This design was run with modified .lib files in place of the original ASAP7 PDK's. Gate delays, capacitances and power were changed (see the excerpt below), so these are not the results of the original ASAP7. The PDK's .lef, .gds and wire RC files are unchanged.

File: config.mk
export PLATFORM = asap7
export DESIGN_NAME = rle_decompress_addr_gen
export DESIGN_NICKNAME = d
export VERILOG_FILES = /design/src/rtl/decomp_pkg.sv /design/src/rtl/rle_run_counter.sv /design/src/rtl/rle_decompress_addr_gen.sv
export SDC_FILE = /design/constraint.sdc
export NUM_CORES = 1
export LEC_CHECK = 0
export BC_NLDM_LIB_FILES = /design/modified/asap7sc7p5t_AO_RVT_FF_nldm_211120.lib /design/modified/asap7sc7p5t_INVBUF_RVT_FF_nldm_220122.lib /design/modified/asap7sc7p5t_OA_RVT_FF_nldm_211120.lib /design/modified/asap7sc7p5t_SIMPLE_RVT_FF_nldm_211120.lib /design/modified/asap7sc7p5t_SEQ_RVT_FF_nldm_220123.lib
export BUFFER_PORTS_ARGS = -buffer_cell BUFx2_ASAP7_75t_R
export CAP_MARGIN = 30
export CORE_ASPECT_RATIO = 1.4
export CORE_UTILIZATION = 30
export CORNER = BC
export CTS_BUF_LIST = BUFx8_ASAP7_75t_R BUFx16f_ASAP7_75t_R
export DETAILED_ROUTE_END_ITERATION = 8
export SLEW_MARGIN = 20
export SYNTH_ARGS = -nofsm -noshare
export SYNTH_HDL_FRONTEND = slang
export SYNTH_SLANG_ARGS = --single-unit
File: constraint.sdc
# times in ps, capacitances in fF
create_clock -name Clk -period 230 [get_ports Clk]
set_clock_uncertainty 15 [all_clocks]
set_input_delay 23 -clock Clk [delete_from_list [all_inputs] [get_ports Clk]]
set_output_delay 23 -clock Clk [all_outputs]
set_load 2 [all_outputs]
File: src/rtl/decomp_pkg.sv
// Shared state encoding, width defaults and InWord field layout for the RLE decompressor.
package decomp_pkg;

    localparam int DEF_ADDR_W = 16;
    localparam int DEF_DATA_W = 8;
    localparam int DEF_RUN_W  = 8;

    // InWord = {RunLen, Pixel}: the pixel occupies the low bits and RunLen sits directly above it.
    localparam int PIX_LSB = 0;

    typedef enum logic [1:0] {
        IDLE,
        FETCH,
        EXPAND,
        DONE
    } state_t;

endpackage

File: src/rtl/rle_run_counter.sv
// Loadable down-counter; zero_o is high when the count will be zero after the coming edge.
module rle_run_counter #(
    parameter int W = 8
) (
    input  logic         clk_i,
    input  logic         rst_ni,
    input  logic         load_i,
    input  logic [W-1:0] load_val_i,
    input  logic         dec_i,
    output logic         zero_o
);

    logic [W-1:0] count_q;
    logic [W-1:0] count_d;

    always_comb begin
        count_d = count_q;
        if (load_i) begin
            count_d = load_val_i;
        end else if (dec_i && (count_q != '0)) begin
            count_d = count_q - W'(1);
        end
    end

    always_ff @(posedge clk_i or negedge rst_ni) begin
        if (!rst_ni) begin
            count_q <= '0;
        end else begin
            count_q <= count_d;
        end
    end

    assign zero_o = (count_d == '0);

endmodule

File: src/rtl/rle_decompress_addr_gen.sv
// Expands {RunLen,Pixel} words into consecutive RAM writes from BaseAddress.
// Define DECOMP_CHECKSUM_EN to add the 16-bit Checksum output of all written pixels.
module rle_decompress_addr_gen
    import decomp_pkg::*;
#(
    parameter int ADDR_W = DEF_ADDR_W,
    parameter int DATA_W = DEF_DATA_W,
    parameter int RUN_W  = DEF_RUN_W
) (
    input  logic                    Clk,
    input  logic                    ResetN,
    input  logic                    Start,
    input  logic                    Abort,
    input  logic [ADDR_W-1:0]       BaseAddress,
    input  logic [ADDR_W-1:0]       TotalCount,
    input  logic                    InValid,
    input  logic [RUN_W+DATA_W-1:0] InWord,
    output logic                    InReady,
    output logic [ADDR_W-1:0]       AddressInDecompressed,
    output logic [DATA_W-1:0]       DataToRAM,
    output logic                    WriteEnable,
    output logic                    Busy,
    output logic                    Done,
    output logic                    Overrun
`ifdef DECOMP_CHECKSUM_EN
    ,
    output logic [15:0]             Checksum
`endif
);

    state_t            state_q;
    logic [ADDR_W-1:0] addr_q;
    logic [ADDR_W-1:0] addr_d;
    logic [DATA_W-1:0] pix_q;
    logic              we_q;
    logic              ready_q;
    logic              busy_q;
    logic              done_q;
    logic              overrun_q;

    logic [DATA_W-1:0] word_pix;
    logic [RUN_W-1:0]  word_run;
    logic              start_ok;
    logic              handshake;
    logic              expanding;
    logic              run_zero;
    logic              rem_zero;

    assign word_pix  = InWord[PIX_LSB +: DATA_W];
    assign word_run  = InWord[PIX_LSB + DATA_W +: RUN_W];
    assign start_ok  = Start && !Abort && (state_q == IDLE);
    assign handshake = InValid && ready_q && !Abort;
    assign expanding = (state_q == EXPAND);
    assign addr_d    = addr_q + ADDR_W'(1);

    rle_run_counter #(.W(RUN_W)) u_run_cnt (
        .clk_i      (Clk),
        .rst_ni     (ResetN),
        .load_i     (handshake),
        .load_val_i (word_run),
        .dec_i      (expanding),
        .zero_o     (run_zero)
    );

    rle_run_counter #(.W(ADDR_W)) u_rem_cnt (
        .clk_i      (Clk),
        .rst_ni     (ResetN),
        .load_i     (start_ok),
        .load_val_i (TotalCount),
        .dec_i      (expanding),
        .zero_o     (rem_zero)
    );

    // The zero flags look at the post-write count, so EXPAND decides its exit on the current write.
    always_ff @(posedge Clk or negedge ResetN) begin
        if (!ResetN) begin
            state_q   <= IDLE;
            addr_q    <= '0;
            pix_q     <= '0;
            we_q      <= 1'b0;
            ready_q   <= 1'b0;
            busy_q    <= 1'b0;
            done_q    <= 1'b0;
            overrun_q <= 1'b0;
        end else if (Abort) begin
            state_q <= IDLE;
            we_q    <= 1'b0;
            ready_q <= 1'b0;
            busy_q  <= 1'b0;
            done_q  <= 1'b0;
        end else begin
            done_q <= 1'b0;
            case (state_q)
                IDLE: begin
                    if (Start) begin
                        addr_q    <= BaseAddress;
                        overrun_q <= 1'b0;
                        busy_q    <= 1'b1;
                        if (TotalCount == '0) begin
                            state_q <= DONE;
                            done_q  <= 1'b1;
                        end else begin
                            state_q <= FETCH;
                            ready_q <= 1'b1;
                        end
                    end
                end
                FETCH: begin
                    if (handshake) begin
                        pix_q <= word_pix;
                        if (word_run != '0) begin
                            state_q <= EXPAND;
                            ready_q <= 1'b0;
                            we_q    <= 1'b1;
                        end
                    end
                end
                EXPAND: begin
                    addr_q <= addr_d;
                    if (rem_zero) begin
                        state_q <= DONE;
                        we_q    <= 1'b0;
                        done_q  <= 1'b1;
                        if (!run_zero) begin
                            overrun_q <= 1'b1;
                        end
                    end else if (run_zero) begin
                        state_q <= FETCH;
                        we_q    <= 1'b0;
                        ready_q <= 1'b1;
                    end
                end
                DONE: begin
                    state_q <= IDLE;
                    busy_q  <= 1'b0;
                end
                default: begin
                    state_q <= IDLE;
                end
            endcase
        end
    end

    assign InReady               = ready_q;
    assign AddressInDecompressed = addr_q;
    assign DataToRAM             = pix_q;
    assign WriteEnable           = we_q;
    assign Busy                  = busy_q;
    assign Done                  = done_q;
    assign Overrun               = overrun_q;

`ifdef DECOMP_CHECKSUM_EN
    logic [15:0] checksum_q;

    always_ff @(posedge Clk or negedge ResetN) begin
        if (!ResetN) begin
            checksum_q <= '0;
        end else if (start_ok) begin
            checksum_q <= '0;
        end else if (we_q) begin
            checksum_q <= checksum_q + 16'(pix_q);
        end
    end

    assign Checksum = checksum_q;
`endif

endmodule

File: asap7_excerpts/config.mk
# Excerpt of asap7/config.mk
# The design's config.mk overrides what is set with ?=.
export DONT_USE_CELLS          = *x1p*_ASAP7* *xp*_ASAP7*
export DONT_USE_CELLS          += SDF* ICG*
export MIN_ROUTING_LAYER       ?= M2
export MIN_CLK_ROUTING_LAYER   ?= M4
export MAX_ROUTING_LAYER       ?= M7
File: asap7_excerpts/tech.lef
# Excerpt of asap7/lef/asap7_tech_1x_201209.lef
LAYER M1
  TYPE ROUTING ;
  DIRECTION VERTICAL ;
  PITCH 0.036 ;
  WIDTH 0.018 ;
END M1
LAYER M2
  TYPE ROUTING ;
  DIRECTION HORIZONTAL ;
  WIDTH 0.018 ;
  PITCH 0.045 0.036 ;
END M2
LAYER M3
  TYPE ROUTING ;
  DIRECTION VERTICAL ;
  PITCH 0.036 ;
  WIDTH 0.018 ;
END M3
LAYER M4
  TYPE ROUTING ;
  DIRECTION HORIZONTAL ;
  PITCH 0.048 ;
  WIDTH 0.024 ;
END M4
LAYER M5
  TYPE ROUTING ;
  DIRECTION VERTICAL ;
  PITCH 0.048 ;
  WIDTH 0.024 ;
END M5
LAYER M6
  TYPE ROUTING ;
  DIRECTION HORIZONTAL ;
  PITCH 0.064 ;
  WIDTH 0.032 ;
END M6
LAYER M7
  TYPE ROUTING ;
  DIRECTION VERTICAL ;
  PITCH 0.064 ;
  WIDTH 0.032 ;
  TYPE ROUTING ;
  DIRECTION VERTICAL ;
END M7
# Excerpt of asap7/lef/asap7sc7p5t_28_R_1x_220121a.lef
SITE asap7sc7p5t
  CLASS CORE ;
  SIZE 0.054 BY 0.270 ;
END asap7sc7p5t
File: asap7_excerpts/setRC.tcl
# Excerpt of asap7/setRC.tcl
# Resistance in kohm and capacitance in fF, per um of wire. Final timing uses extracted values instead.
set_layer_rc -layer M2 -resistance 4.62311E-02 -capacitance 1.84542E-01
set_layer_rc -layer M3 -resistance 3.63251E-02 -capacitance 1.53955E-01
set_layer_rc -layer M4 -resistance 2.03083E-02 -capacitance 1.89434E-01
set_layer_rc -layer M5 -resistance 1.93005E-02 -capacitance 1.71593E-01
set_layer_rc -layer M6 -resistance 1.18619E-02 -capacitance 1.76146E-01
set_layer_rc -layer M7 -resistance 1.25311E-02 -capacitance 1.47030E-01
set_wire_rc -signal -resistance 3.23151E-02 -capacitance 1.73323E-01
set_wire_rc -clock -resistance 5.13971E-02 -capacitance 1.44549E-01
File: asap7_excerpts/modified/cells.lib
/* Modified .lib (not the original ASAP7 values) */
/* An excerpt, not the whole library; the values are the modified ones that the flow read. It holds,
   for a selection of cell families, the type with the most instances after synthesis of run 1. Some
   cells of the worst setup path after synthesis of run 1 are included. Some of that path's arcs
   have their delay table, with only the index points near the path's slews and loads. Where several
   tables fit an arc's edges, the slowest sets its delay; tables that set no delay on this path are
   left out. Further tables are examples, with their first few index points only. Units and nominal
   conditions, the same in each file, are given once. Everything else is left out. */
/* /design/modified/asap7sc7p5t_AO_RVT_FF_nldm_211120.lib (modified) */
library (asap7sc7p5t_AO_RVT_FF_nldm_211120) {
  delay_model : table_lookup;
  capacitive_load_unit (1,ff);
  leakage_power_unit : "1pW";
  time_unit : "1ps";
  voltage_unit : "1V";
  input_threshold_pct_fall : 50;
  input_threshold_pct_rise : 50;
  nom_voltage : 0.77;
  output_threshold_pct_fall : 50;
  output_threshold_pct_rise : 50;
  slew_lower_threshold_pct_fall : 10;
  slew_lower_threshold_pct_rise : 10;
  slew_upper_threshold_pct_fall : 90;
  slew_upper_threshold_pct_rise : 90;
  lu_table_template (delay_template_7x7_x1) {
    variable_1 : input_net_transition;
    variable_2 : total_output_net_capacitance;
  }
  power_lut_template (power_template_7x7_x1) {
    variable_1 : input_transition_time;
    variable_2 : total_output_net_capacitance;
  }
  cell (AO21x1_ASAP7_75t_R) {
    area : 0.08748;
    leakage_power () {
      value : 47.5688;
    }
    pin (Y) {
      direction : output;
      function : "(A1 * A2) + (B)";
      max_capacitance : 46.08;
      internal_power () {
        related_pin : "B";
        when : "(!A1 * !A2)";
        rise_power (power_template_7x7_x1) {
          index_1 ("5, 10, 20");
          index_2 ("0.72, 1.44");
          values ( \
            "0.132037, 0.138248", \
            "0.125697, 0.130808", \
            "0.121985, 0.126618" \
          );
        }
      }
    }
    pin (A1) {
      direction : input;
      capacitance : 0.601408;
    }
    pin (A2) {
      direction : input;
      capacitance : 0.615148;
    }
    pin (B) {
      direction : input;
      capacitance : 0.615429;
    }
  }
  cell (AOI211x1_ASAP7_75t_R) {
    area : 0.17496;
    pin (Y) {
      direction : output;
      function : "(!A1 * !B * !C) + (!A2 * !B * !C)";
      max_capacitance : 46.08;
      timing () {
        related_pin : "A1";
        timing_sense : negative_unate;
        timing_type : combinational;
        cell_rise (delay_template_7x7_x1) {
          index_1 ("5, 10");
          index_2 ("1.44, 2.88");
          values ( \
            "10.1533, 14.6281", \
            "11.0253, 15.5073" \
          );
        }
      }
    }
    pin (A1) {
      direction : input;
      capacitance : 0.888297;
    }
    pin (A2) {
      direction : input;
      capacitance : 0.96709;
    }
    pin (B) {
      direction : input;
      capacitance : 0.945821;
    }
    pin (C) {
      direction : input;
      capacitance : 1.02789;
    }
  }
}
/* /design/modified/asap7sc7p5t_INVBUF_RVT_FF_nldm_220122.lib (modified) */
library (asap7sc7p5t_INVBUF_RVT_FF_nldm_211120) {
  lu_table_template (delay_template_7x7_x1) {
    variable_1 : input_net_transition;
    variable_2 : total_output_net_capacitance;
  }
  power_lut_template (power_template_7x7_x1) {
    variable_1 : input_transition_time;
    variable_2 : total_output_net_capacitance;
  }
  cell (BUFx2_ASAP7_75t_R) {
    area : 0.0729;
    leakage_power () {
      value : 79.1505;
    }
    pin (Y) {
      direction : output;
      function : "A";
      max_capacitance : 92.16;
      timing () {
        related_pin : "A";
        timing_sense : positive_unate;
        timing_type : combinational;
        cell_rise (delay_template_7x7_x1) {
          index_1 ("5, 10");
          index_2 ("5.76, 11.52, 23.04");
          values ( \
            "10.3933, 14.5837, 22.8214", \
            "11.2242, 15.4138, 23.6492" \
          );
        }
      }
    }
    pin (A) {
      direction : input;
      capacitance : 0.478945;
    }
  }
  cell (INVx1_ASAP7_75t_R) {
    area : 0.04374;
    leakage_power () {
      value : 33.5947;
    }
    pin (Y) {
      direction : output;
      function : "!A";
      max_capacitance : 46.08;
      timing () {
        related_pin : "A";
        timing_sense : negative_unate;
        timing_type : combinational;
        cell_rise (delay_template_7x7_x1) {
          index_1 ("5, 10");
          index_2 ("0.72, 1.44");
          values ( \
            "5.19954, 7.1766", \
            "6.6792, 8.86013" \
          );
        }
      }
      internal_power () {
        related_pin : "A";
        rise_power (power_template_7x7_x1) {
          index_1 ("5, 10");
          index_2 ("0.72, 1.44");
          values ( \
            "0.221682, 0.228312", \
            "0.213442, 0.217432" \
          );
        }
      }
    }
    pin (A) {
      direction : input;
      capacitance : 0.608507;
    }
  }
}
/* /design/modified/asap7sc7p5t_OA_RVT_FF_nldm_211120.lib (modified) */
library (asap7sc7p5t_OA_RVT_FF_nldm_211120) {
  lu_table_template (delay_template_7x7_x1) {
    variable_1 : input_net_transition;
    variable_2 : total_output_net_capacitance;
  }
  cell (OA211x2_ASAP7_75t_R) {
    area : 0.11664;
    pin (Y) {
      direction : output;
      function : "(A1 * B * C) + (A2 * B * C)";
      max_capacitance : 92.16;
      timing () {
        related_pin : "A2";
        timing_sense : positive_unate;
        timing_type : combinational;
        cell_fall (delay_template_7x7_x1) {
          index_1 ("5, 10, 20");
          index_2 ("1.44, 2.88, 5.76");
          values ( \
            "21.3714, 24.0567, 28.4206", \
            "22.6152, 25.2899, 29.6595", \
            "25.552, 28.227, 32.5487" \
          );
        }
      }
    }
    pin (A1) {
      direction : input;
      capacitance : 0.487049;
    }
    pin (A2) {
      direction : input;
      capacitance : 0.513377;
    }
    pin (B) {
      direction : input;
      capacitance : 0.393315;
    }
    pin (C) {
      direction : input;
      capacitance : 0.402535;
    }
  }
  cell (OA21x2_ASAP7_75t_R) {
    area : 0.10206;
    leakage_power () {
      value : 140.888;
    }
    pin (Y) {
      direction : output;
      function : "(A1 * B) + (A2 * B)";
      max_capacitance : 92.16;
    }
    pin (A1) {
      direction : input;
      capacitance : 0.556521;
    }
    pin (A2) {
      direction : input;
      capacitance : 0.583641;
    }
    pin (B) {
      direction : input;
      capacitance : 0.572689;
    }
  }
}
/* /design/modified/asap7sc7p5t_SIMPLE_RVT_FF_nldm_211120.lib (modified) */
library (asap7sc7p5t_SIMPLE_RVT_FF_nldm_250407) {
  lu_table_template (delay_template_7x7) {
    variable_1 : input_net_transition;
    variable_2 : total_output_net_capacitance;
  }
  cell (AND2x2_ASAP7_75t_R) {
    area : 0.08748;
    cell_leakage_power : 73.1116;
    leakage_power () {
      value : 73.1116;
    }
    pin (Y) {
      direction : output;
      function : "(A * B)";
      max_capacitance : 92.16;
    }
    pin (A) {
      direction : input;
      capacitance : 0.571182;
    }
    pin (B) {
      direction : input;
      capacitance : 0.582781;
    }
  }
  cell (AND5x2_ASAP7_75t_R) {
    area : 0.2916;
    pin (Y) {
      direction : output;
      function : "(A * B * C * D * E)";
      max_capacitance : 368.64;
      timing () {
        related_pin : "E";
        timing_sense : positive_unate;
        timing_type : combinational;
        cell_fall (delay_template_7x7) {
          index_1 ("5, 10");
          index_2 ("5.76, 11.52");
          values ( \
            "14.6447, 18.675", \
            "15.5587, 19.5983" \
          );
        }
      }
    }
    pin (A) {
      direction : input;
      capacitance : 1.0975;
    }
    pin (B) {
      direction : input;
      capacitance : 1.04899;
    }
    pin (C) {
      direction : input;
      capacitance : 1.08109;
    }
    pin (D) {
      direction : input;
      capacitance : 1.04746;
    }
    pin (E) {
      direction : input;
      capacitance : 1.03562;
    }
  }
  cell (NAND2x1_ASAP7_75t_R) {
    area : 0.08748;
    cell_leakage_power : 92.739;
    leakage_power () {
      value : 92.739;
    }
    pin (Y) {
      direction : output;
      function : "(!A) + (!B)";
      max_capacitance : 46.08;
      timing () {
        related_pin : "A";
        timing_sense : negative_unate;
        timing_type : combinational;
        cell_rise (delay_template_7x7) {
          index_1 ("5, 10, 20");
          index_2 ("0.72, 1.44, 2.88");
          values ( \
            "6.4366, 8.09848, 11.3289", \
            "7.797, 9.46881, 12.7212", \
            "10.2043, 12.1934, 15.5741" \
          );
        }
      }
    }
    pin (A) {
      direction : input;
      capacitance : 0.992662;
    }
    pin (B) {
      direction : input;
      capacitance : 0.994106;
    }
  }
  cell (NOR2x1_ASAP7_75t_R) {
    area : 0.08748;
    cell_leakage_power : 46.7904;
    leakage_power () {
      value : 46.7904;
    }
    pin (Y) {
      direction : output;
      function : "(!A * !B)";
      max_capacitance : 46.08;
      timing () {
        related_pin : "A";
        timing_sense : negative_unate;
        timing_type : combinational;
        cell_rise (delay_template_7x7) {
          index_1 ("5, 10");
          index_2 ("0.72, 1.44, 2.88");
          values ( \
            "4.87375, 6.23068, 8.88466", \
            "5.74918, 7.14942, 9.81667" \
          );
        }
      }
    }
    pin (A) {
      direction : input;
      capacitance : 0.91513;
    }
    pin (B) {
      direction : input;
      capacitance : 0.92752;
    }
  }
  cell (OR3x1_ASAP7_75t_R) {
    area : 0.08748;
    cell_leakage_power : 45.8682;
    leakage_power () {
      value : 45.8682;
    }
    pin (Y) {
      direction : output;
      function : "(A) + (B) + (C)";
      max_capacitance : 46.08;
      timing () {
        related_pin : "C";
        timing_sense : positive_unate;
        timing_type : combinational;
        cell_rise (delay_template_7x7) {
          index_1 ("5, 10, 20");
          index_2 ("0.72, 1.44, 2.88");
          values ( \
            "6.53904, 7.81032, 10.1723", \
            "7.44678, 8.71122, 11.0753", \
            "8.84358, 10.1258, 12.5029" \
          );
        }
      }
    }
    pin (A) {
      direction : input;
      capacitance : 0.679843;
    }
    pin (B) {
      direction : input;
      capacitance : 0.637714;
    }
    pin (C) {
      direction : input;
      capacitance : 0.672119;
    }
  }
  cell (TIEHIx1_ASAP7_75t_R) {
    area : 0.04374;
    cell_leakage_power : 0.977276;
    leakage_power () {
      value : 0.977276;
    }
    pin (H) {
      direction : output;
      function : "1";
    }
  }
  cell (XNOR2x2_ASAP7_75t_R) {
    area : 0.16038;
    cell_leakage_power : 155.909;
    leakage_power () {
      value : 155.909;
    }
    pin (Y) {
      direction : output;
      function : "(A * B) + (!A * !B)";
      max_capacitance : 92.16;
      timing () {
        related_pin : "B";
        timing_sense : negative_unate;
        timing_type : combinational;
        when : "!A";
        cell_fall (delay_template_7x7) {
          index_1 ("5, 10");
          index_2 ("1.44, 2.88, 5.76");
          values ( \
            "16.9464, 18.7367, 21.6699", \
            "17.7745, 19.5613, 22.4941" \
          );
        }
      }
    }
    pin (A) {
      direction : input;
      capacitance : 0.974016;
    }
    pin (B) {
      direction : input;
      capacitance : 0.912906;
    }
  }
}
/* /design/modified/asap7sc7p5t_SEQ_RVT_FF_nldm_220123.lib (modified) */
library (asap7sc7p5t_SEQ_RVT_FF_nldm_220123) {
  lu_table_template (delay_template_7x7) {
    variable_1 : input_net_transition;
    variable_2 : total_output_net_capacitance;
  }
  power_lut_template (passive_power_template_7x1) {
    variable_1 : input_transition_time;
  }
  cell (DFFASRHQNx1_ASAP7_75t_R) {
    area : 0.37908;
    leakage_power () {
      value : 213.552;
    }
    pin (QN) {
      direction : output;
      function : "IQN";
      max_capacitance : 46.08;
      timing () {
        related_pin : "CLK";
        timing_sense : non_unate;
        timing_type : rising_edge;
        cell_rise (delay_template_7x7) {
          index_1 ("5, 10, 20");
          index_2 ("2.88, 5.76, 11.52");
          values ( \
            "28.7093, 34.7097, 44.9168", \
            "29.6567, 35.6558, 45.8858", \
            "31.3355, 37.3365, 47.5626" \
          );
        }
      }
    }
    pin (CLK) {
      direction : input;
      capacitance : 0.4629;
      internal_power () {
        when : "(!D * !RESETN * !SETN * !QN)";
        rise_power (passive_power_template_7x1) {
          index_1 ("5, 10, 20");
          values ( \
            "0.344535, 0.33955, 0.334721" \
          );
        }
      }
    }
    pin (D) {
      direction : input;
      capacitance : 0.573555;
    }
    pin (RESETN) {
      direction : input;
      capacitance : 0.738676;
    }
    pin (SETN) {
      direction : input;
      capacitance : 1.0713;
    }
    ff (IQN,IQNN) {
      clear : "!SETN";
      clocked_on : "CLK";
      next_state : "!D";
      preset : "!RESETN";
    }
  }
}
(results with the modified .lib)
* Cells and area after synthesis of run 1, for the excerpt's cell types
Instances and area:
- INVx1 | number 71, area 3.106 sq um
- DFFASRHQNx1 | number 55, area 20.849 sq um
- AO21x1 | number 44, area 3.849 sq um
- NAND2x1 | number 26, area 2.274 sq um
- AND2x2 | number 25, area 2.187 sq um
- BUFx2 | number 23, area 1.677 sq um
- OA21x2 | number 22, area 2.245 sq um
- OR3x1 | number 17, area 1.487 sq um
- NOR2x1 | number 14, area 1.225 sq um
- OA211x2 | number 9, area 1.050 sq um
- AOI211x1 | number 6, area 1.050 sq um
- XNOR2x2 | number 6, area 0.962 sq um
- AND5x2 | number 1, area 0.292 sq um
- TIEHIx1 | number 1, area 0.044 sq um
- other types (28) | number 134, area 16.184 sq um
- total | number 454, area 58.480 sq um

* Worst setup path after synthesis of run 1, arc by arc
OpenSTA, ideal clock, no wires.
Launch: path kind reg-to-reg, clock arrival at the launching flip-flop 0.0 ps
Arcs:
- DFFASRHQNx1 | timing arc CLK to QN, transitions rise to rise, slew at the input 0.0 ps, output load 3.00 fF, arc delay 28.0 ps
- AND4x1 | timing arc D to Y, transitions rise to rise, slew at the input 17.4 ps, output load 0.48 fF, arc delay 12.1 ps
- BUFx2 | timing arc A to Y, transitions rise to rise, slew at the input 4.9 ps, output load 6.72 fF, arc delay 11.1 ps
- AND4x1 | timing arc A to Y, transitions rise to rise, slew at the input 12.3 ps, output load 1.73 fF, arc delay 13.6 ps
- BUFx6f | timing arc A to Y, transitions rise to rise, slew at the input 9.0 ps, output load 7.47 fF, arc delay 8.1 ps
- OR3x1 | timing arc C to Y, transitions rise to rise, slew at the input 5.9 ps, output load 0.91 fF, arc delay 7.0 ps
- XNOR2x2 | timing arc B to Y, transitions rise to fall, slew at the input 5.1 ps, output load 1.48 fF, arc delay 17.0 ps
- OA211x2 | timing arc A2 to Y, transitions fall to fall, slew at the input 6.0 ps, output load 1.00 fF, arc delay 20.8 ps
- AND5x2 | timing arc E to Y, transitions fall to fall, slew at the input 9.7 ps, output load 4.00 fF, arc delay 14.3 ps
- AOI211x1 | timing arc A1 to Y, transitions fall to rise, slew at the input 8.0 ps, output load 2.27 fF, arc delay 13.3 ps
- OA21x2 | timing arc A1 to Y, transitions rise to rise, slew at the input 21.8 ps, output load 0.57 fF, arc delay 18.2 ps
At the end point: data arrival time 163.4 ps, required time 205.9 ps, path slack 42.5 ps

(results with the modified .lib)
==> impl_metrics.json, run 1 <==
{
  "setup_tns_ps": 0,
  "cts-root-buf": "BUFx8",
  "tightest_slew_ps": 112,
  "grt_util_all_layers": 0.0679,
  "first_pass_iters": 4,
  "total_power_mw": 2.35,
  "clk_path_buf_depth": 2,
  "route.m3.wl_um": 741,
  "boundaryPins": 82,
  "synth_area_per_cell_um2": 0.129,
  "crit_type": "flip-flop to flip-flop",
  "die_w_um": 13.8,
  "die_h_um": 18.5,
  "vias_per_cell": 6.77,
  "numPortBuffers": 81,
  "coreArea_um2": 191,
  "synth_area_um2": 58.5,
  "drt_wl_total_mm": 1.44,
  "finalCritPeriodShare": 0.905,
  "async_flop_share": 1.00,
  "grt_start_max_net_pins": 56,
  "vias": 4822,
  "synth_cell_types": 42,
  "row_count": 60,
  "final_cell_mix": "BUFx2, INVx1, DFFASRHQNx1, TIEHIx1, AO21x1",
  "crit_start": "u_rem_cnt.count_q[10]",
  "ant_nets": 0,
  "numCtsBuffers": 5,
  "wl_m4_um": 121,
  "area_delta_synth_final_pct": 21.3,
  "synth-seq-cells": 55,
  "crit_path_start_kind": "flip-flop",
  "syn_inst": 454,
  "dp_cells": 692,
  "drive_gt1_frac": 0.341,
  "cts_tree": "done",
  "cts.htree.levels": 2,
  "ir_drop_mv": 5.70,
  "hold_class": "input port to async pin",
  "hold_violations": 0,
  "maxCapViolations": 0,
  "m2_length_um": 530,
  "post-cts-setup-buffers": 0,
  "cts.sinks": 55,
  "layout.cells.non_filler": 712,
  "initial_core_util": 0.307,
  "required_ps": 227,
  "gp_congestion": 0.539,
  "clk-insertion-delay-late_ps": 22,
  "grt_pass1_vias": 4579,
  "grt_pass1_wl_mm": 2.24,
  "max_freq_mhz": 4800,
  "rsz0062_at_grt": "false",
  "drc": 0,
  "maxSlewViolCount": 0,
  "drt-wirelength-per-cell_um": 2.03,
  "relSlewSlack": 0.649,
  "powerDensity_nw_per_um2": 33100,
  "diodes": 0,
  "cp.arrival_ps": 205,
  "setup_violations": 0,
  "power.leakage_nw": 31.0,
  "yosysSeqAreaShare": 0.357,
  "reg2reg_from": "u_rem_cnt.count_q[10]",
  "setup.worst_path.end_class": "flip-flop",
  "yosysWarnings": 1,
  "synth_ff_type": "DFFASRHQNx1",
  "status": "finished clean",
  "path_max_fanout": 11,
  "min_period_ps": 208,
  "die_area_um2": 256,
  "final_common_cell": "BUFx2",
  "nets": 644,
  "path_clk_slew_ps": 9,
  "drt_iter0_drc": 110,
  "hpwlAfterDp_mm": 1.10,
  "grt-ovfl-total": 0
}
==> cell usage after synthesis (6+ instances only) <==
cell type    count  area share
OR2x2           11       0.016
XNOR2x2          6       0.016
OR3x1           17       0.025
AO22x1          11       0.025
AO21x1          44       0.066
BUFx2           23       0.029
AOI211x1         6       0.018
OR4x1           13       0.023
NAND2x1         26       0.039
OAI21x1          7       0.014
DFFASRHQNx1     55        0.36
AO32x1          10       0.020
AND3x1          20       0.030
AND2x2          25       0.037
INVx1           71       0.053
NOR2x1          14       0.021
AND4x1          13       0.023
OR5x1            6       0.012
AND5x1           7       0.014
OA21x2          22       0.038
OA211x2          9       0.018
==> flip-flops by register name (all words and copies together), names as in the netlist <==
name / count
AddressInDecompressed: 16
u_rem_cnt.count_q: 16
Done: 1
state_q: 2
Busy: 1
DataToRAM: 8
Overrun: 1
WriteEnable: 1
u_run_cnt.count_q: 8
InReady: 1
==> kinds of logic after synthesis <==
group                     after synthesis  share of synthesized area
AOI/OAI and AO/OA                     128                      0.258
xor gates and xnor gates                7                     0.0192
buffers and inverters                 101                     0.0947
DFF                                    55                      0.357
other                                   1                   0.000748
and+or+nand+nor                       162                      0.271
==> path summary, 6_finish.rpt <==
check                                            end  slack [ps]  depth (start not counted)
max reg2reg                              WriteEnable          22                          8
max in group asynchronous       u_rem_cnt.count_q[7]         169                          1
max                                      WriteEnable          22                          8
min                            u_rem_cnt.count_q[14]         0.7                          1
min in group Clk           AddressInDecompressed[10]           1                          3
min reg2reg                 AddressInDecompressed[5]          12                          1
==> layout make-up <==
cell class | count | area, µm²
inverters | 73 | 3.22
multi-input cells | 297 | 32.0
repair buffers | 104 | 7.74
tie cells | 55 | 2.41
fillers | 933 | 120
well taps | 120 | 3.50
clock buffers | 5 | 0.875
flip-flops and latches | 55 | 20.8
clock inverters | 3 | 0.292
==> per-stage QoR <==
stage / hold WS, ps / setup slack [ps] / cell area (µm²) / util
after floorplan: -2.48 / 42.5 / 60.8 / -
after global placement: 12.1 / 28.2 / 68.9 / 0.361
after detailed placement: 12.8 / 26.4 / 68.9 / 0.361
after CTS: 0.0290 / 25.6 / 70.3 / 0.369
after global routing: 0.909 / 18.8 / 70.9 / 0.372
final: 0.710 / 21.7 / 70.9 / 0.372
==> routing by layer <==
layer / up-vias / share of wire / track usage
M1: 1810 / - / -
M2: 2655 / 0.37 / 0.145
M3: 314 / 0.51 / 0.147
M4: 41 / 0.084 / 0.0179
M5: 2 / 0.035 / 0.0196
M6: 0 / 0 / 0
M7: - / 0 / 0
==> report_power, final <==
group	internal, mW	leakage [nW]	switching [mW]
Clock	0.117	0.928	0.127
Sequential	0.628	7.19	0.182
Combinational	0.706	22.9	0.590
Total	1.45	31.0	0.900
==> worst max-delay path, stage by stage (launching register included) <==
cell	delay, ps
DFFASRHQNx1	35
AND4x2	21
AND4x1	27
OR3x1	11
XNOR2x2	17
OA211x2	21
AND5x2	14
AOI211x1	15
OA21x2	19
==> repair_timing <==
action,CTS,global route
endpoints found under the setup margin,0,0
endpoints found under the hold margin,4,8
hold buffers,4,8
gates resized for setup,0,0
(Power assumes the default switching activity.)
==> run 2: changes to the inputs <==
==> constraint.sdc (replaced) <==
# times in ps, capacitances in fF
create_clock -name Clk -period 230 [get_ports Clk]
set_clock_uncertainty 15 [all_clocks]
set_input_delay 34.5 -clock Clk [delete_from_list [all_inputs] [get_ports Clk]]
set_output_delay 34.5 -clock Clk [all_outputs]
set_load 2 [all_outputs]
(results with the modified .lib)
==> impl_metrics.json, run 2 (synthesis gave the netlist of run 1 again) <==
{
  "hpwlAfterDp_mm": 1.10,
  "worst-r2r-setup-slack_ps": 24,
  "setup_violations": 0,
  "ir_drop_mv": 6.26,
  "crit_start": "u_rem_cnt.count_q[10]",
  "reg2reg_from": "u_rem_cnt.count_q[10]",
  "hold_path_startpoint": "Abort",
  "diodes": 0,
  "final_cell_mix": "BUFx2, INVx1, DFFASRHQNx1, TIEHIx1, AO21x1",
  "m2_length_um": 524,
  "coreArea_um2": 191,
  "critical_path_buf_inv_count": 1,
  "maxCapViolations": 0,
  "power.leakage_nw": 30.6,
  "crit_family": "simple AND/OR/NAND/NOR gates",
  "clk_path_buf_depth": 2,
  "post-cts-setup-buffers": 0,
  "hold_violations": 0,
  "area_delta_synth_final_pct": 19.8,
  "drive_gt1_frac": 0.329,
  "grt_util_all_layers": 0.0681,
  "required_ps": 226,
  "die_w_um": 13.8,
  "crit_type": "flip-flop to flip-flop",
  "placed_area_um2": 69.0,
  "boundaryPins": 82,
  "gp_congestion": 0.537,
  "vias_per_cell": 6.76,
  "slowest_stage": "AND4x1",
  "powerDensity_nw_per_um2": 33300,
  "grt_pass1_wl_mm": 2.25,
  "path_clk_slew_ps": 10,
  "finalCritPeriodShare": 0.894,
  "drc": 0,
  "setup.worst_path.end_class": "flip-flop",
  "rsz0062_at_grt": "false",
  "drt_iter0_drc": 112,
  "nets": 633,
  "wl_m4_um": 122,
  "relSlewSlack": 0.660,
  "first_pass_iters": 4,
  "final_common_cell": "BUFx2",
  "numPortBuffers": 81,
  "path_max_fanout": 11,
  "total_power_mw": 2.33,
  "vias": 4741,
  "numCtsBuffers": 5,
  "grt-ovfl-total": 0,
  "ctsResizeCount": 0,
  "die_area_um2": 256,
  "ant_nets": 0,
  "maxSlewViolCount": 0,
  "hold_class": "input port to flip-flop",
  "max_freq_mhz": 4870,
  "cts.sinks": 55,
  "grt_start_max_net_pins": 56,
  "row_count": 60,
  "drt_wl_total_mm": 1.43,
  "hold_buffers": 0,
  "setup_tns_ps": 0,
  "cts.htree.levels": 2,
  "worstPathCellList": "BUFx3, AND4x2, AND4x1, OR3x1, XNOR2x2, OA211x2, AND5x2, AOI211x1, OA21x2",
  "min_period_ps": 206,
  "tightest_slew_ps": 109,
  "drt-wirelength-per-cell_um": 2.04,
  "status": "finished clean",
  "cts-root-buf": "BUFx8",
  "die_h_um": 18.5,
  "max_stage_delay_ps": 26,
  "design_area_um2": 70.1,
  "top_layer_used": "M5",
  "cts_tree": "done",
  "initial_core_util": 0.307,
  "clk-insertion-delay-late_ps": 21,
  "route.m3.wl_um": 733,
  "crit_path_start_kind": "flip-flop",
  "cp.arrival_ps": 202,
  "grt_pass1_vias": 4470
}
run 2: cell count changes in the layout (fill, tap and decap cells not counted):
| cell | change |
|---|---|
| BUFx2 | -12 |
| BUFx3 | +1 |
| INVx5 | -2 |
| INVx3 | +2 |
run 2: through the flow:
| stage | utilization | hold WS [ps] | std cells | worst slack [ps] |
|---|---|---|---|---|
| 3_3_place_gp | 0.362 | 12.1 | 693 | 23.9 |
| 3_5_place_dp | 0.362 | 12.8 | 693 | 21.8 |
| 4_1_cts | 0.368 | 8.52 | 701 | 27.0 |
| 6_report | 0.368 | 8.84 | 701 | 24.5 |
| 2_1_floorplan | - | 9.02 | 508 | 42.5 |
| 5_1_grt | 0.368 | 9.19 | 701 | 19.0 |
run 2: power by group:
part	switching, mW	internal [mW]
Sequential	0.181	0.628
Clock	0.121	0.113
Combinational	0.589	0.703
Total	0.890	1.44
run 2: per-layer routing:
metal / global-route usage / vias up
M1: - / 1788
M2: 0.148 / 2616
M3: 0.145 / 299
M4: 0.0177 / 38
M5: 0.0201 / 0
M6: 0 / 0
M7: 0 / -
run 2: layout make-up:
class | instances | area [µm²]
multi-input cells | 297 | 32.0
clock inverters | 3 | 0.233
tie cells | 55 | 2.41
fillers | 984 | 121
clock buffers | 5 | 0.875
flip-flops and latches | 55 | 20.8
well taps | 120 | 3.50
repair buffers | 93 | 6.95
inverters | 73 | 3.22
run 2: path summary, 6_finish.rpt:
check	cells after the start	end
worst max-delay path	9	WriteEnable
worst min-delay path	2	Busy
worst max register to register	9	WriteEnable
worst min register to register	1	AddressInDecompressed[5]
max in group asynchronous	1	AddressInDecompressed[15]
min in group asynchronous	1	u_rem_cnt.count_q[9]
==> run 3: changes to the inputs <==
==> constraint.sdc (replaced) <==
# times in ps, capacitances in fF
create_clock -name Clk -period 175 [get_ports Clk]
set_clock_uncertainty 15 [all_clocks]
set_input_delay 26.25 -clock Clk [delete_from_list [all_inputs] [get_ports Clk]]
set_output_delay 26.25 -clock Clk [all_outputs]
set_load 2 [all_outputs]
(results with the modified .lib)
==> impl_metrics.json, run 3 (synthesis gave the netlist of run 1 again) <==
{
  "area_delta_synth_final_pct": 34.0,
  "drt_iter0_drc": 90,
  "drt-wirelength-per-cell_um": 1.99,
  "row_count": 60,
  "critical_path_buf_inv_count": 2,
  "setup_violations": 4,
  "vias_per_cell": 6.50,
  "total_power_mw": 3.51,
  "powerDensity_nw_per_um2": 44800,
  "cts_tree": "done",
  "max_stage_delay_ps": 28,
  "ant_nets": 0,
  "grt_util_all_layers": 0.0740,
  "placed_area_um2": 75.2,
  "failed_checks": "setup timing",
  "max_freq_mhz": 5620,
  "grt_start_max_net_pins": 34,
  "power.leakage_nw": 38.2,
  "coreArea_um2": 191,
  "rsz0062_at_grt": "true",
  "finalCritPeriodShare": 1.02,
  "drt_wl_total_mm": 1.56,
  "pre_cts_ws_ps": -6.29,
  "crit_type": "flip-flop to flip-flop",
  "first_pass_iters": 4,
  "cp.arrival_ps": 181,
  "finalHoldWorstSlack_ps": 3.81,
  "crit_path_start_kind": "flip-flop",
  "gp_congestion": 0.562,
  "hold_violations": 0,
  "m2_length_um": 540,
  "maxCapViolations": 0,
  "drc": 0,
  "hold_class": "input port to async pin",
  "route.m3.wl_um": 848,
  "setup.worst_path.end_class": "flip-flop",
  "layout.cells.non_filler": 784,
  "path_clk_slew_ps": 9,
  "slowest_stage": "DFFASRHQNx1",
  "numPortBuffers": 81,
  "design_area_um2": 78.3,
  "cts.htree.levels": 2,
  "die_h_um": 18.5,
  "status": "finished, violations left",
  "hpwlAfterDp_mm": 1.25,
  "die_area_um2": 256,
  "crit_cells": 9,
  "grt-ovfl-total": 0,
  "final_util": 0.411,
  "cts.sinks": 55,
  "drive_gt1_frac": 0.423,
  "maxSlewViolCount": 0,
  "nets": 716,
  "relSlewSlack": 0.780,
  "fill_cells": 982,
  "worstRegToRegCells": 9,
  "required_ps": 178,
  "min_period_ps": 178,
  "wl_m4_um": 112,
  "cts-root-buf": "BUFx8",
  "dp_cells": 759,
  "initial_core_util": 0.307,
  "path_max_fanout": 4,
  "ir_drop_mv": 8.28,
  "boundaryPins": 82,
  "multi_input_area_um2": 32.5,
  "grt_pass1_wl_mm": 2.44,
  "tightest_slew_ps": 70.5,
  "setup_tns_ps": -7.23,
  "final_common_cell": "BUFx3",
  "worstPathCellList": "INVx3, BUFx3, OR3x2, OA211x2, NOR3x1, AND5x1, AND2x2, AOI211x1, OA21x2",
  "clk_path_buf_depth": 2,
  "die_w_um": 13.8,
  "vias": 5095,
  "grt_pass1_vias": 4992,
  "clk-insertion-delay-late_ps": 21,
  "diodes": 0,
  "numCtsBuffers": 5,
  "crit_family": "compound AO/OA/AOI/OAI gates",
  "timing.final.ws_setup_ps": -2.97,
  "final_cell_mix": "BUFx3, BUFx2, INVx1",
  "regArea_um2": 20.8
}
run 3: final timing paths:
kind / to / slack, ps / start
min in group Clk: DataToRAM[1] / 4 / InWord[1]
min reg2reg: AddressInDecompressed[5] / 13 / AddressInDecompressed[5]
min: u_rem_cnt.count_q[15] / 4 / ResetN
max: WriteEnable / -3 / state_q[1]
max in group asynchronous: AddressInDecompressed[0] / 100 / ResetN
max reg2reg: WriteEnable / -3 / state_q[1]
run 3: final cells by class:
cell class | count | share of cell area
clock inverter | 2 | 0.00168
tap | 120 | 0.0447
clock buffer | 6 | 0.0134
sequential | 55 | 0.266
timing repair buffer | 175 | 0.186
inverter | 73 | 0.0415
multi-input combinational | 298 | 0.415
tie | 55 | 0.0307
run 3: routing by layer:
| metal | GRT usage | vias up |
|---|---|---|
| M1 | - | 1956 |
| M2 | 0.149 | 2811 |
| M3 | 0.165 | 267 |
| M4 | 0.0185 | 59 |
| M5 | 0.0257 | 2 |
| M6 | 0 | 0 |
| M7 | 0 | - |
run 3: timing repair:
item                                   in CTS  in global routing
setup buffers                              10                  5
resized for setup                           8                  4
setup endpoints to repair                   5                  5
pin swaps                                  20                  9
gates cloned                                1                  0
hold buffers                                0                  1
endpoints found under the hold margin       0                  3
run 3: report_power, final:
group | switching, mW | leakage, nW | total, mW | internal, mW
registers | 0.163 | 7.19 | 0.989 | 0.826
clock network | 0.151 | 0.915 | 0.319 | 0.168
logic | 0.945 | 30.1 | 2.20 | 1.26
